--- src/rtl/ip_checksum_pkg.sv ---
// Shared types, constants and the ones-complement adder used by the
// incremental checksum updater and its fold stage.
package ip_checksum_pkg;

   localparam logic [15:0] CSUM_ZERO     = 16'h0000;
   localparam logic [15:0] CSUM_NEG_ZERO = 16'hFFFF;

   typedef enum logic [1:0] {
      IDLE  = 2'd0,
      ACCUM = 2'd1,
      DONE  = 2'd2
   } state_t;

   // 16-bit ones-complement add: bit 16 of the 17-bit sum is folded back in.
   // The second add cannot carry again because s[15:0] <= 0xFFFE whenever s[16]=1.
   function automatic logic [15:0] add1c16(input logic [15:0] a, input logic [15:0] b);
      logic [16:0] s;
      s = {1'b0, a} + {1'b0, b};
      return s[15:0] + {15'd0, s[16]};
   endfunction

endpackage

--- src/rtl/ip_checksum_fold.sv ---
// Combinational fold of FPC field substitutions into a running ~checksum:
// each enabled slot contributes ~old then +new, chained through add1c16.
module ip_checksum_fold
   import ip_checksum_pkg::*;
#(
   parameter int FPC = 2
) (
   input  logic [15:0]       acc_in,
   input  logic [16*FPC-1:0] old_fields,
   input  logic [16*FPC-1:0] new_fields,
   input  logic [FPC-1:0]    field_en,
   output logic [15:0]       acc_out
);

   logic [15:0] acc_v;

   // Ripple the accumulator through every slot of this beat in slot order.
   always_comb begin
      acc_v = acc_in;
      for (int i = 0; i < FPC; i++) begin
         if (field_en[i]) begin
            acc_v = add1c16(add1c16(acc_v, ~old_fields[16*i +: 16]), new_fields[16*i +: 16]);
         end
      end
      acc_out = acc_v;
   end

endmodule

--- src/rtl/ip_checksum_update_multi.sv ---
// Incremental Internet-checksum updater (HC' = ~(~HC + sum(~m + m'))).
// One request at a time: IDLE accepts, ACCUM folds FIELDS_PER_CYCLE slots per
// clock for BEATS clocks, DONE holds the result until the consumer takes it.
// Handshake rule on both sides: a transfer happens on the rising edge where
// valid and ready are both 1; valid never depends on ready, and while
// resp_valid is 1 resp_csum/resp_tag do not change.
module ip_checksum_update_multi
   import ip_checksum_pkg::*;
#(
   parameter int NUM_FIELDS       = 4,
   parameter int FIELDS_PER_CYCLE = 2,
   parameter int UDP_MODE         = 0,
   parameter int TAG_W            = 8
) (
   input  logic                    clk,
   input  logic                    sreset,
   input  logic                    req_valid,
   output logic                    req_ready,
   input  logic [15:0]             req_csum,
   input  logic [16*NUM_FIELDS-1:0] req_old_fields,
   input  logic [16*NUM_FIELDS-1:0] req_new_fields,
   input  logic [NUM_FIELDS-1:0]   req_field_en,
   input  logic [TAG_W-1:0]        req_tag,
   output logic                    resp_valid,
   input  logic                    resp_ready,
   output logic [15:0]             resp_csum,
   output logic [TAG_W-1:0]        resp_tag
);

   localparam int FPC       = FIELDS_PER_CYCLE;
   localparam int BEATS     = (NUM_FIELDS + FPC - 1) / FPC;
   localparam int BEAT_W    = $clog2(BEATS + 1);
   localparam int PAD_SLOTS = BEATS * FPC;

   generate
      if (FIELDS_PER_CYCLE < 1 || FIELDS_PER_CYCLE > NUM_FIELDS) begin : g_bad_fpc
         $error("FIELDS_PER_CYCLE must be in 1..NUM_FIELDS");
      end
      if (TAG_W < 1) begin : g_bad_tag
         $error("TAG_W must be at least 1");
      end
      if (UDP_MODE != 0 && UDP_MODE != 1) begin : g_bad_udp
         $error("UDP_MODE must be 0 or 1");
      end
   endgenerate

   state_t                    state, state_next;
   logic [BEAT_W-1:0]         beat;
   logic [15:0]               acc, acc_next;
   logic [15:0]               csum_q;
   logic [16*NUM_FIELDS-1:0]  old_q, new_q;
   logic [NUM_FIELDS-1:0]     en_q;
   logic [TAG_W-1:0]          tag_q;
   logic [16*PAD_SLOTS-1:0]   old_pad, new_pad;
   logic [PAD_SLOTS-1:0]      en_pad;
   logic [16*FPC-1:0]         old_sel, new_sel;
   logic [FPC-1:0]            en_sel;
   logic [15:0]               res_raw, res_final;
   logic                      accept, last_beat;

   // State register.
   always_ff @(posedge clk) begin
      if (sreset) state <= IDLE;
      else        state <= state_next;
   end

   // Next state and handshake outputs; reset forces both sides quiet.
   always_comb begin
      state_next = state;
      req_ready  = 1'b0;
      resp_valid = 1'b0;
      case (state)
         IDLE: begin
            req_ready = !sreset;
            if (req_valid) state_next = ACCUM;
         end
         ACCUM: begin
            if (last_beat) state_next = DONE;
         end
         DONE: begin
            resp_valid = !sreset;
            if (resp_ready) state_next = IDLE;
         end
         default: state_next = IDLE;
      endcase
   end

   assign accept    = req_valid && req_ready;
   assign last_beat = (beat == BEAT_W'(BEATS - 1));

   // Pad slot arrays to a whole number of beats; padding slots stay disabled.
   always_comb begin
      old_pad = '0;
      new_pad = '0;
      en_pad  = '0;
      old_pad[16*NUM_FIELDS-1:0] = old_q;
      new_pad[16*NUM_FIELDS-1:0] = new_q;
      en_pad[NUM_FIELDS-1:0]     = en_q;
   end

   // Slot mux: pick the FPC slots belonging to the current beat.
   always_comb begin
      old_sel = old_pad[int'(beat)*16*FPC +: 16*FPC];
      new_sel = new_pad[int'(beat)*16*FPC +: 16*FPC];
      en_sel  = en_pad[int'(beat)*FPC +: FPC];
   end

   ip_checksum_fold #(.FPC(FPC)) u_fold (
      .acc_in     (acc),
      .old_fields (old_sel),
      .new_fields (new_sel),
      .field_en   (en_sel),
      .acc_out    (acc_next)
   );

   // Final complement plus UDP zero-checksum handling.
   always_comb begin
      res_raw   = ~acc_next;
      res_final = res_raw;
      if (UDP_MODE == 1) begin
         if (csum_q == CSUM_ZERO)     res_final = CSUM_ZERO;
         else if (res_raw == CSUM_ZERO) res_final = CSUM_NEG_ZERO;
      end
   end

   // Operand capture, beat accumulation and result registers.
   always_ff @(posedge clk) begin
      if (sreset) begin
         beat      <= '0;
         acc       <= '0;
         csum_q    <= '0;
         old_q     <= '0;
         new_q     <= '0;
         en_q      <= '0;
         tag_q     <= '0;
         resp_csum <= CSUM_ZERO;
         resp_tag  <= '0;
      end else begin
         if (accept) begin
            old_q  <= req_old_fields;
            new_q  <= req_new_fields;
            en_q   <= req_field_en;
            tag_q  <= req_tag;
            csum_q <= req_csum;
            acc    <= ~req_csum;
            beat   <= '0;
         end
         if (state == ACCUM) begin
            acc  <= acc_next;
            beat <= beat + 1'b1;
            if (last_beat) begin
               resp_csum <= res_final;
               resp_tag  <= tag_q;
            end
         end
      end
   end

endmodule

--- config.mk ---
export PLATFORM = ihp-sg13g2
export DESIGN_NAME = ip_checksum_update_multi
export DESIGN_NICKNAME = d
export VERILOG_FILES = /design/src/rtl/ip_checksum_pkg.sv /design/src/rtl/ip_checksum_fold.sv /design/src/rtl/ip_checksum_update_multi.sv
export SDC_FILE = /design/constraint.sdc
export NUM_CORES = 1
export LEC_CHECK = 0
export BUFFER_PORTS_ARGS = -buffer_cell sg13g2_buf_2
export CORE_MARGIN = 20
export CORE_UTILIZATION = 60
export CTS_CLUSTER_DIAMETER = 150
export DETAILED_ROUTE_END_ITERATION = 12
export PLACE_DENSITY = 0.84
export SETUP_SLACK_MARGIN = 0.02
export SYNTH_ARGS = -nofsm -noshare
export SYNTH_HDL_FRONTEND = slang
export SYNTH_HIERARCHICAL = 1
export SYNTH_SLANG_ARGS = --single-unit
--- constraint.sdc ---
create_clock -name clk -period 9.39 [get_ports clk]
set_input_delay 1.878 -clock clk [delete_from_list [all_inputs] [get_ports clk]]
set_output_delay 1.878 -clock clk [all_outputs]
set_load 0.01 [all_outputs]
--- ihp-sg13g2_excerpts/config.mk ---
# Excerpt of ihp-sg13g2/config.mk
# The design's config.mk overrides what is set with ?=.
export DONT_USE_CELLS += \
sg13g2_lgcp_1 \
sg13g2_sighold \
sg13g2_slgcp_1 \
sg13g2_dfrbp_2
export IO_PLACER_V ?= Metal2
export IO_PLACER_H ?= Metal3
export CORE_MARGIN ?= 17.5
export PLACE_DENSITY ?= 0.65
export MIN_ROUTING_LAYER    ?= Metal2
export MAX_ROUTING_LAYER    ?= Metal5
--- ihp-sg13g2_excerpts/tech.lef ---
# Excerpt of ihp-sg13g2/lef/sg13g2_tech.lef
LAYER Metal2
  TYPE ROUTING ;
  DIRECTION VERTICAL ;
  PITCH 0.48 ;
  WIDTH 0.20 ;
END Metal2
LAYER Metal3
  TYPE ROUTING ;
  DIRECTION HORIZONTAL ;
  PITCH 0.42 ;
  WIDTH 0.20 ;
END Metal3
LAYER Metal4
  TYPE ROUTING ;
  DIRECTION VERTICAL ;
  PITCH 0.48 ;
  WIDTH 0.20 ;
END Metal4
LAYER Metal5
  TYPE ROUTING ;
  DIRECTION HORIZONTAL ;
  PITCH 0.42 ;
  WIDTH 0.20 ;
END Metal5
# Excerpt of ihp-sg13g2/lef/sg13g2_stdcell.lef
SITE CoreSite
  CLASS CORE ;
  SIZE 0.48 BY 3.78 ;
END CoreSite
--- ihp-sg13g2_excerpts/setRC.tcl ---
# Excerpt of ihp-sg13g2/setRC.tcl
# Resistance in kohm and capacitance in pF, per um of wire. Final timing uses extracted values instead.
set_layer_rc -layer Metal2 -resistance 2.53519E-03 -capacitance 1.69121E-04
set_layer_rc -layer Metal3 -resistance 1.54329E-03 -capacitance 1.82832E-04
set_layer_rc -layer Metal4 -resistance 6.31424E-04 -capacitance 1.66454E-04
set_layer_rc -layer Metal5 -resistance 6.84051E-04 -capacitance 8.57431E-05
set_wire_rc -signal -resistance 2.07259E-03 -capacitance 1.73072E-04
set_wire_rc -clock -resistance 2.48603E-03 -capacitance 1.44812E-04
--- ihp-sg13g2_excerpts/cells.lib ---
/* Excerpt of the cell library that the flow read, with its values unchanged. It holds, for a
   selection of cell families, the type with the most instances after synthesis. Some cells of the
   worst setup path after layout are included. Some of that path's arcs have their delay table, in
   full. Of an arc's conditions, only those that set its delay on the path are kept. The other
   tables are samples, cut to their first index points. Other cells, attributes and tables are
   omitted. */
/* ihp-sg13g2/lib/sg13g2_stdcell_typ_1p20V_25C.lib */
library (sg13g2_stdcell_typ_1p20V_25C) {
  delay_model : table_lookup;
  capacitive_load_unit (1,pf);
  leakage_power_unit : "1pW";
  time_unit : "1ns";
  voltage_unit : "1V";
  nom_temperature : 25;
  nom_voltage : 1.2;
  operating_conditions (sg13g2_stdcell_typ_1p20V_25C) {
    process : 1;
    temperature : 25;
    voltage : 1.2;
  }
  power_lut_template (POWER_7x7ds1) {
    variable_1 : input_transition_time;
    variable_2 : total_output_net_capacitance;
  }
  lu_table_template (TIMING_DELAY_7x7ds1) {
    variable_1 : input_net_transition;
    variable_2 : total_output_net_capacitance;
  }
  cell (sg13g2_a21oi_1) {
    area : 9.072;
    cell_leakage_power : 114.477;
    pin (Y) {
      direction : "output";
      function : "!((A1*A2)+B1)";
      internal_power () {
        related_pin : "B1";
        rise_power (POWER_7x7ds1) {
          index_1 ("0.0186, 0.0966");
          index_2 ("0.001, 0.0234, 0.039");
          values ( \
            "0.00220478, 0.00264468, 0.0026041", \
            "0.00214634, 0.00240001, 0.00244723" \
          );
        }
      }
    }
    pin (A1) {
      direction : "input";
      capacitance : 0.00301392;
      rise_capacitance : 0.00298592;
      fall_capacitance : 0.00304192;
    }
    pin (A2) {
      direction : "input";
      capacitance : 0.00304949;
      rise_capacitance : 0.00309582;
      fall_capacitance : 0.00300316;
    }
    pin (B1) {
      direction : "input";
      capacitance : 0.00287829;
      rise_capacitance : 0.0029488;
      fall_capacitance : 0.00280779;
    }
  }
  cell (sg13g2_a221oi_1) {
    area : 14.5152;
    pin (Y) {
      direction : "output";
      function : "!((A1*A2)+(B1*B2)+C1)";
      timing () {
        related_pin : "C1";
        timing_sense : negative_unate;
        timing_type : combinational;
        when : "(!A1 * !A2 * B1 * !B2)";
        cell_rise (TIMING_DELAY_7x7ds1) {
          index_1 ("0.0186, 0.0966, 0.174, 0.3294, 0.6408, 1.263, 2.5074");
          index_2 ("0.001, 0.0234, 0.039, 0.0648, 0.108, 0.18, 0.3");
          values ( \
            "0.0608354, 0.227885, 0.341697, 0.529318, 0.843513, 1.36626, 2.23792", \
            "0.0892334, 0.26018, 0.37449, 0.563122, 0.87719, 1.40026, 2.27207", \
            "0.109292, 0.292247, 0.406441, 0.594483, 0.909389, 1.43285, 2.30499", \
            "0.137198, 0.353747, 0.473468, 0.66322, 0.977477, 1.50082, 2.3732", \
            "0.175883, 0.451569, 0.591102, 0.796462, 1.11776, 1.64131, 2.51338", \
            "0.228116, 0.588272, 0.763505, 1.01112, 1.37087, 1.91693, 2.78838", \
            "0.29925, 0.771963, 1.00366, 1.3207, 1.76815, 2.39893, 3.33436" \
          );
        }
      }
    }
    pin (A1) {
      direction : "input";
      capacitance : 0.00296655;
      rise_capacitance : 0.00294125;
      fall_capacitance : 0.00299185;
    }
    pin (A2) {
      direction : "input";
      capacitance : 0.00300247;
      rise_capacitance : 0.00305076;
      fall_capacitance : 0.00295419;
    }
    pin (B1) {
      direction : "input";
      capacitance : 0.00292453;
      rise_capacitance : 0.00291621;
      fall_capacitance : 0.00293285;
    }
    pin (B2) {
      direction : "input";
      capacitance : 0.00302059;
      rise_capacitance : 0.00308525;
      fall_capacitance : 0.00295594;
    }
    pin (C1) {
      direction : "input";
      capacitance : 0.0028559;
      rise_capacitance : 0.00293337;
      fall_capacitance : 0.00277843;
    }
  }
  cell (sg13g2_and4_1) {
    area : 14.5152;
    pin (X) {
      direction : "output";
      function : "(A*B*C*D)";
      timing () {
        related_pin : "C";
        timing_sense : positive_unate;
        timing_type : combinational;
        cell_rise (TIMING_DELAY_7x7ds1) {
          index_1 ("0.0186, 0.0966, 0.174, 0.3294, 0.6408, 1.263, 2.5074");
          index_2 ("0.001, 0.0234, 0.039, 0.0648, 0.108, 0.18, 0.3");
          values ( \
            "0.135677, 0.218892, 0.264012, 0.336482, 0.456441, 0.65585, 0.988265", \
            "0.163985, 0.247489, 0.292928, 0.36531, 0.48539, 0.684994, 1.01794", \
            "0.185561, 0.270213, 0.315775, 0.388469, 0.508559, 0.708161, 1.04128", \
            "0.219531, 0.307341, 0.353256, 0.42628, 0.546785, 0.74646, 1.07889", \
            "0.270197, 0.363509, 0.410133, 0.483019, 0.603446, 0.803371, 1.13614", \
            "0.337828, 0.445484, 0.495133, 0.56716, 0.688023, 0.887675, 1.21953", \
            "0.431613, 0.562597, 0.6174, 0.694354, 0.817206, 1.01706, 1.35046" \
          );
        }
      }
    }
    pin (A) {
      direction : "input";
      capacitance : 0.00236977;
      rise_capacitance : 0.0023564;
      fall_capacitance : 0.00238314;
    }
    pin (B) {
      direction : "input";
      capacitance : 0.00249579;
      rise_capacitance : 0.00253026;
      fall_capacitance : 0.00246131;
    }
    pin (C) {
      direction : "input";
      capacitance : 0.00249119;
      rise_capacitance : 0.00253497;
      fall_capacitance : 0.00244741;
    }
    pin (D) {
      direction : "input";
      capacitance : 0.00249915;
      rise_capacitance : 0.00255237;
      fall_capacitance : 0.00244592;
    }
  }
  cell (sg13g2_buf_1) {
    area : 7.2576;
    cell_leakage_power : 110.317;
    pin (X) {
      direction : "output";
      function : "A";
      timing () {
        related_pin : "A";
        timing_sense : positive_unate;
        timing_type : combinational;
        cell_rise (TIMING_DELAY_7x7ds1) {
          index_1 ("0.0186, 0.0966, 0.174, 0.3294, 0.6408, 1.263, 2.5074");
          index_2 ("0.001, 0.0234, 0.039, 0.0648, 0.108, 0.18, 0.3");
          values ( \
            "0.0497009, 0.115315, 0.158891, 0.230819, 0.350969, 0.551218, 0.884669", \
            "0.0829743, 0.149228, 0.192875, 0.26469, 0.385024, 0.585176, 0.91895", \
            "0.103788, 0.170779, 0.214343, 0.286279, 0.406452, 0.606907, 0.940268", \
            "0.132908, 0.202704, 0.246186, 0.317797, 0.437829, 0.63809, 0.971759", \
            "0.172056, 0.249008, 0.292117, 0.363637, 0.483223, 0.683356, 1.01661", \
            "0.224761, 0.315172, 0.358203, 0.429152, 0.5489, 0.747993, 1.08054", \
            "0.295565, 0.406667, 0.45348, 0.525325, 0.64542, 0.845755, 1.1786" \
          );
        }
      }
    }
    pin (A) {
      direction : "input";
      capacitance : 0.00226339;
      rise_capacitance : 0.00229273;
      fall_capacitance : 0.00223405;
    }
  }
  cell (sg13g2_nand2_1) {
    area : 7.2576;
    cell_leakage_power : 81.2456;
    pin (Y) {
      direction : "output";
      function : "!(A*B)";
      internal_power () {
        related_pin : "B";
        rise_power (POWER_7x7ds1) {
          index_1 ("0.0186, 0.0966, 0.174");
          index_2 ("0.001, 0.0234, 0.039");
          values ( \
            "0.00191815, 0.00206323, 0.00203896", \
            "0.00176814, 0.00192937, 0.00193448", \
            "0.00188254, 0.00186873, 0.00190522" \
          );
        }
      }
    }
    pin (A) {
      direction : "input";
      capacitance : 0.00288593;
      rise_capacitance : 0.00292764;
      fall_capacitance : 0.00284422;
    }
    pin (B) {
      direction : "input";
      capacitance : 0.00297812;
      rise_capacitance : 0.00309603;
      fall_capacitance : 0.0028602;
    }
  }
}
; ---- The excerpt's cells in the synthesized netlist
[synth_cell_usage]
columns = cell_type, count, total_area_um2
row1 = a21oi_1, 210, 1905.1
row2 = nand2_1, 209, 1516.8
row3 = buf_1, 208, 1509.6
row4 = a221oi_1, 78, 1132.2
row5 = and4_1, 21, 304.8
row6 = other types (35), 1795, 26975.3
row7 = total, 2521, 33343.8

; ---- Cell delays on the worst setup path of the routed design
; Extracted parasitics: loads include the wires, and delays are computed at the effective capacitance, not at the whole load.
[layout_path_start]
kind = register to register
launch_clock_arrival_ns = 0.3798
[layout_arcs]
columns = cell_type, arc, edges, input_wire_delay_ns, input_slew_ns, fanout, load_cap_pF, arc_delay_ns
row1 = dfrbpq_1, CLK->Q, rise->rise, 0.0000, 0.0285, 2, 0.0094, 0.1856
row2 = buf_1, A->X, rise->rise, 0.0000, 0.0478, 8, 0.0298, 0.1458
row3 = buf_1, A->X, rise->rise, 0.0001, 0.1272, 8, 0.0317, 0.1807
row4 = nand2b_1, A_N->Y, rise->rise, 0.0003, 0.1351, 1, 0.0049, 0.1076
row5 = a21oi_1, A2->Y, rise->fall, 0.0000, 0.0378, 4, 0.0359, 0.1979
row6 = nor2b_1, B_N->Y, fall->fall, 0.0014, 0.2168, 4, 0.0210, 0.1716
row7 = o21ai_1, A1->Y, fall->rise, 0.0001, 0.1114, 8, 0.0392, 0.3702
row8 = buf_1, A->X, rise->rise, 0.0007, 0.4064, 8, 0.0326, 0.2397
row9 = nor4_1, A->Y, rise->fall, 0.0002, 0.1404, 1, 0.0055, 0.0916
row10 = nor4_1, A->Y, fall->rise, 0.0001, 0.0805, 7, 0.0344, 0.5318
row11 = a21o_1, A2->X, rise->rise, 0.0008, 0.6084, 4, 0.0151, 0.2759
row12 = and4_1, C->X, rise->rise, 0.0001, 0.0815, 1, 0.0041, 0.1701
row13 = (+17 left out), n/a, n/a, n/a, n/a, n/a, n/a, n/a
row14 = nand3_1, A->Y, fall->rise, 0.0002, 0.1859, 5, 0.0250, 0.1756
row15 = a221oi_1, B1->Y, rise->fall, 0.0002, 0.1372, 1, 0.0073, 0.1199
row16 = a221oi_1, C1->Y, fall->rise, 0.0001, 0.1442, 4, 0.0240, 0.2841
row17 = a22oi_1, B2->Y, rise->fall, 0.0006, 0.3530, 2, 0.0148, 0.2025
row18 = a221oi_1, A2->Y, fall->rise, 0.0002, 0.1685, 4, 0.0239, 0.3759
row19 = xor2_1, B->X, rise->rise, 0.0004, 0.3525, 2, 0.0097, 0.2130
row20 = a22oi_1, B1->Y, rise->fall, 0.0001, 0.1333, 2, 0.0091, 0.1131
row21 = nand3b_1, A_N->Y, fall->fall, 0.0001, 0.1348, 8, 0.0363, 0.3323
row22 = o21ai_1, A1->Y, fall->rise, 0.0006, 0.3223, 1, 0.0043, 0.1671
row23 = nand4_1, A->Y, rise->fall, 0.0000, 0.1100, 2, 0.0108, 0.1687
row24 = and3_1, B->X, fall->fall, 0.0001, 0.1561, 1, 0.0045, 0.1305
row25 = or3_1, A->X, fall->fall, 0.0000, 0.0291, 1, 0.0027, 0.1422
[layout_path_end]
arrival_ns = 9.1007
required_time_ns = 9.6534
setup_slack_ns = 0.5527

==> reports/results.ini <==
[synth]
synth_top_area_frac = 0.270
netlist_area_um2 = 33300
synth_area_leader_cell = dfrbpq_1
ys.flop_type = dfrbpq_1
synthTopCellsByArea = dfrbpq_1 (27%), mux2_1 (9.0%), a21oi_1 (5.7%)
ys_warn_count = 4
yosysUniqueCellTypes = 40
netlist_instances = 2521
synth.yosys.seq_area_share = 0.270
yosys_register_bits = 184
synth.avg_cell_area_um2 = 13.2

[global_routing]
grt_use_total = 0.135
grt_pass1_vias = 17900
grt-ovfl-total = 0
grt_pass1_wl_um = 122000
antenna_found_initial = 0
grt_max_degree = 17

[timing]
tightest_slew_ps = 608
finalSetupViolCount = 0
drv_fanout = 1
finClkSkew_ps = 12.7
period_share = 0.941
fmax_ghz = 0.113
timing.hold.ws_ps = 293
timing.slew.headroom = 0.757
timing.setup.tns_ps = 0
rsz0062_at_grt = no
slew_viol_final = 0
finalHoldViolations = 0
period_needed_ps = 8840

[drt]
vias = 18800
wl_um = 80700
avgViaCountPerCell = 6.73
drc = 0
avgRoutedWirePerCell_um = 28.9
firstDrtPassIters = 5
drt-initial-drc-count = 1448
ant_nets = 0

[floorplanning]
core_area_um2 = 54200
die_y_um = 276
rows = 61
dieArea_um2 = 76000
nWellTaps = 0
dieWidth_um = 276
ios = 186
start_util = 0.615

[clocking]
clock_latency_ps = 390
cts.sinks = 184
cts_tree = done
clockBufferDepth = 3
numCtsBuffers = 49
h-tree-depth = 5
ctsRootBufferMaster = buf_8
clk_pin_slew_ps = 30

[setup_path]
rr_endpoint = acc[14]$_SDFFE_PP0P_
critPathLaunch = beat[0]$_SDFFE_PP0P_
critPathLaunchType = flop
crit_path_end_kind = flop
crit_path_end = acc[14]$_SDFFE_PP0P_
crit-reg2reg-launch = beat[0]$_SDFFE_PP0P_
worst-r2r-cell-count = 40
critPathSlowestCell = nor4_1
criticalPathCategory = flop to flop
crit_path_max_fanout = 8
cp.required_ps = 9650
worstPathArrival_ps = 9100
cp_common_cell = a221oi_1
max_stage_delay_ps = 530
ff2ff_setup_slack_ps = 550

[power]
intPower_mw = 2.50
clockPowerShare = 0.181
power.switching_mw = 1.81
total_power_mw = 4.31
ir_drop_mv = 2.39
power_density_nw_per_um2 = 120
combPwrFrac = 0.544
p_sw_frac = 0.420
pwr-share-seq = 0.275
p_leak_nw = 1350

[run_status]
violations = max-fanout violations
status = finished, violations left

[cells_and_area]
fillers = 2737
syn_to_final_growth_pct = 7.45
drive_above_1_share = 0.0964
layout_common_cells = a21oi_1 (210), nand2_1 (209), buf_2 (187)
final_common_cell = a21oi_1
diodes = 0
final_nets = 2945

[placed_design]
port_buffers = 185
place_hpwl_um = 65400
gp_congestion = 0.569

[flow_run]
drv_cap = 0

[hold_path]
hold_path_class = flop to flop

critical path: cells and delay by family (launching register included):
kind / cells / cell delay (ps)
DFF: 1 / 190
muxes: 1 / 260
AOI/OAI and AO/OA: 20 / 4270
buffers and inverters: 4 / 750
xor gates and xnor gates: 2 / 590
and+or+nand+nor: 13 / 2670
cell usage after synthesis (all sizes together) (33+ instances only):
cell type and number:
nand4 34, or3 35, xnor2 90, nand2b 142, and2 43, nor3 101
or2 33, nand2 212, mux2 165, a21o 37, a221oi 78, inv 84
nor2b 175, o21ai 123, nor4 50, dfrbpq 184, a21oi 217, nand3 93
and3 58, nor2 141, buf 317
how the worst min path moves through the flow:
stage,startpoint,to,slack [ps],cells past startpoint
after floorplan,tag_q[0]$_SDFFE_PP0P_,resp_tag[0]$_SDFFE_PP0P_,270,2
after global placement,resp_csum[0]$_SDFFE_PP0P_,resp_csum[0]$_SDFFE_PP0P_,280,2
after detailed placement,resp_csum[10]$_SDFFE_PP0P_,resp_csum[10]$_SDFFE_PP0P_,280,2
after CTS,resp_csum[10]$_SDFFE_PP0P_,resp_csum[10]$_SDFFE_PP0P_,290,2
after global routing,resp_csum[4]$_SDFFE_PP0P_,resp_csum[4]$_SDFFE_PP0P_,310,2
final,resp_csum[10]$_SDFFE_PP0P_,resp_csum[10]$_SDFFE_PP0P_,290,2
kinds of logic (layout without fill, tap and decap cells):
logic type             Yosys count  after routing  synth area share
AND/OR/NAND/NOR               1169           1169             0.326
AO/OA/AOI/OAI                  487            487             0.152
buffers and inverters          401            488             0.112
flip-flops                     184            184             0.270
multiplexers                   165            165            0.0898
XOR/XNOR                       114            114            0.0496
other                            1            184          0.000218
metal layers:
metal / wire length [um] / up-vias / track usage
Metal5: 185 / - / 0
Metal4: 6630 / 34 / 0.0128
Metal3: 38100 / 1033 / 0.229
Metal2: 35800 / 8603 / 0.306
Metal1: - / 9122 / -
flip-flops by register name, indices dropped and copies added (netlist names):
register and flops:
beat 2, tag_q 8, state 2, old_pad 64
acc 16, new_pad 64, en_pad 4, resp_tag 8
resp_csum 16
power by group through the flow:
stage | Clock [mW] | Sequential [mW] | Combinational (mW)
global placement | 0 | 1.19 | 2.16
finish | 0.779 | 1.18 | 2.34
detailed placement | 0 | 1.19 | 2.24
CTS | 0.783 | 1.18 | 2.25
floorplan | 0 | 1.17 | 1.95
global route | 0.817 | 1.19 | 2.52
timing repair:
action	4_1_cts	5_1_grt
hold buffers	0	0
setup buffers	0	5
endpoints found under the setup margin	0	27
hold endpoints to repair	0	0
resized for setup	0	1
cell type report:
type                    instances  area (um^2)  area share
repair buffers                347         2860      0.0800
flip-flops and latches        184         9010       0.252
clock buffers                  49         1500      0.0420
inverters                      84          470      0.0131
multi-input cells            1935        20600       0.575
clock inverters                 8         43.5     0.00122
tie cells                     184         1340      0.0373
per-stage QoR:
step | cells | area, um^2 | worst slack (ps) | util
after floorplan | 2704 | 34700 | 2730 | -
after global placement | 2729 | 34200 | 927 | 0.631
after detailed placement | 2729 | 34200 | 611 | 0.631
after CTS | 2786 | 35800 | 531 | 0.660
after global routing | 2791 | 35800 | 30.7 | 0.661
final | 2791 | 35800 | 553 | 0.661
(Power assumes the default switching activity.)
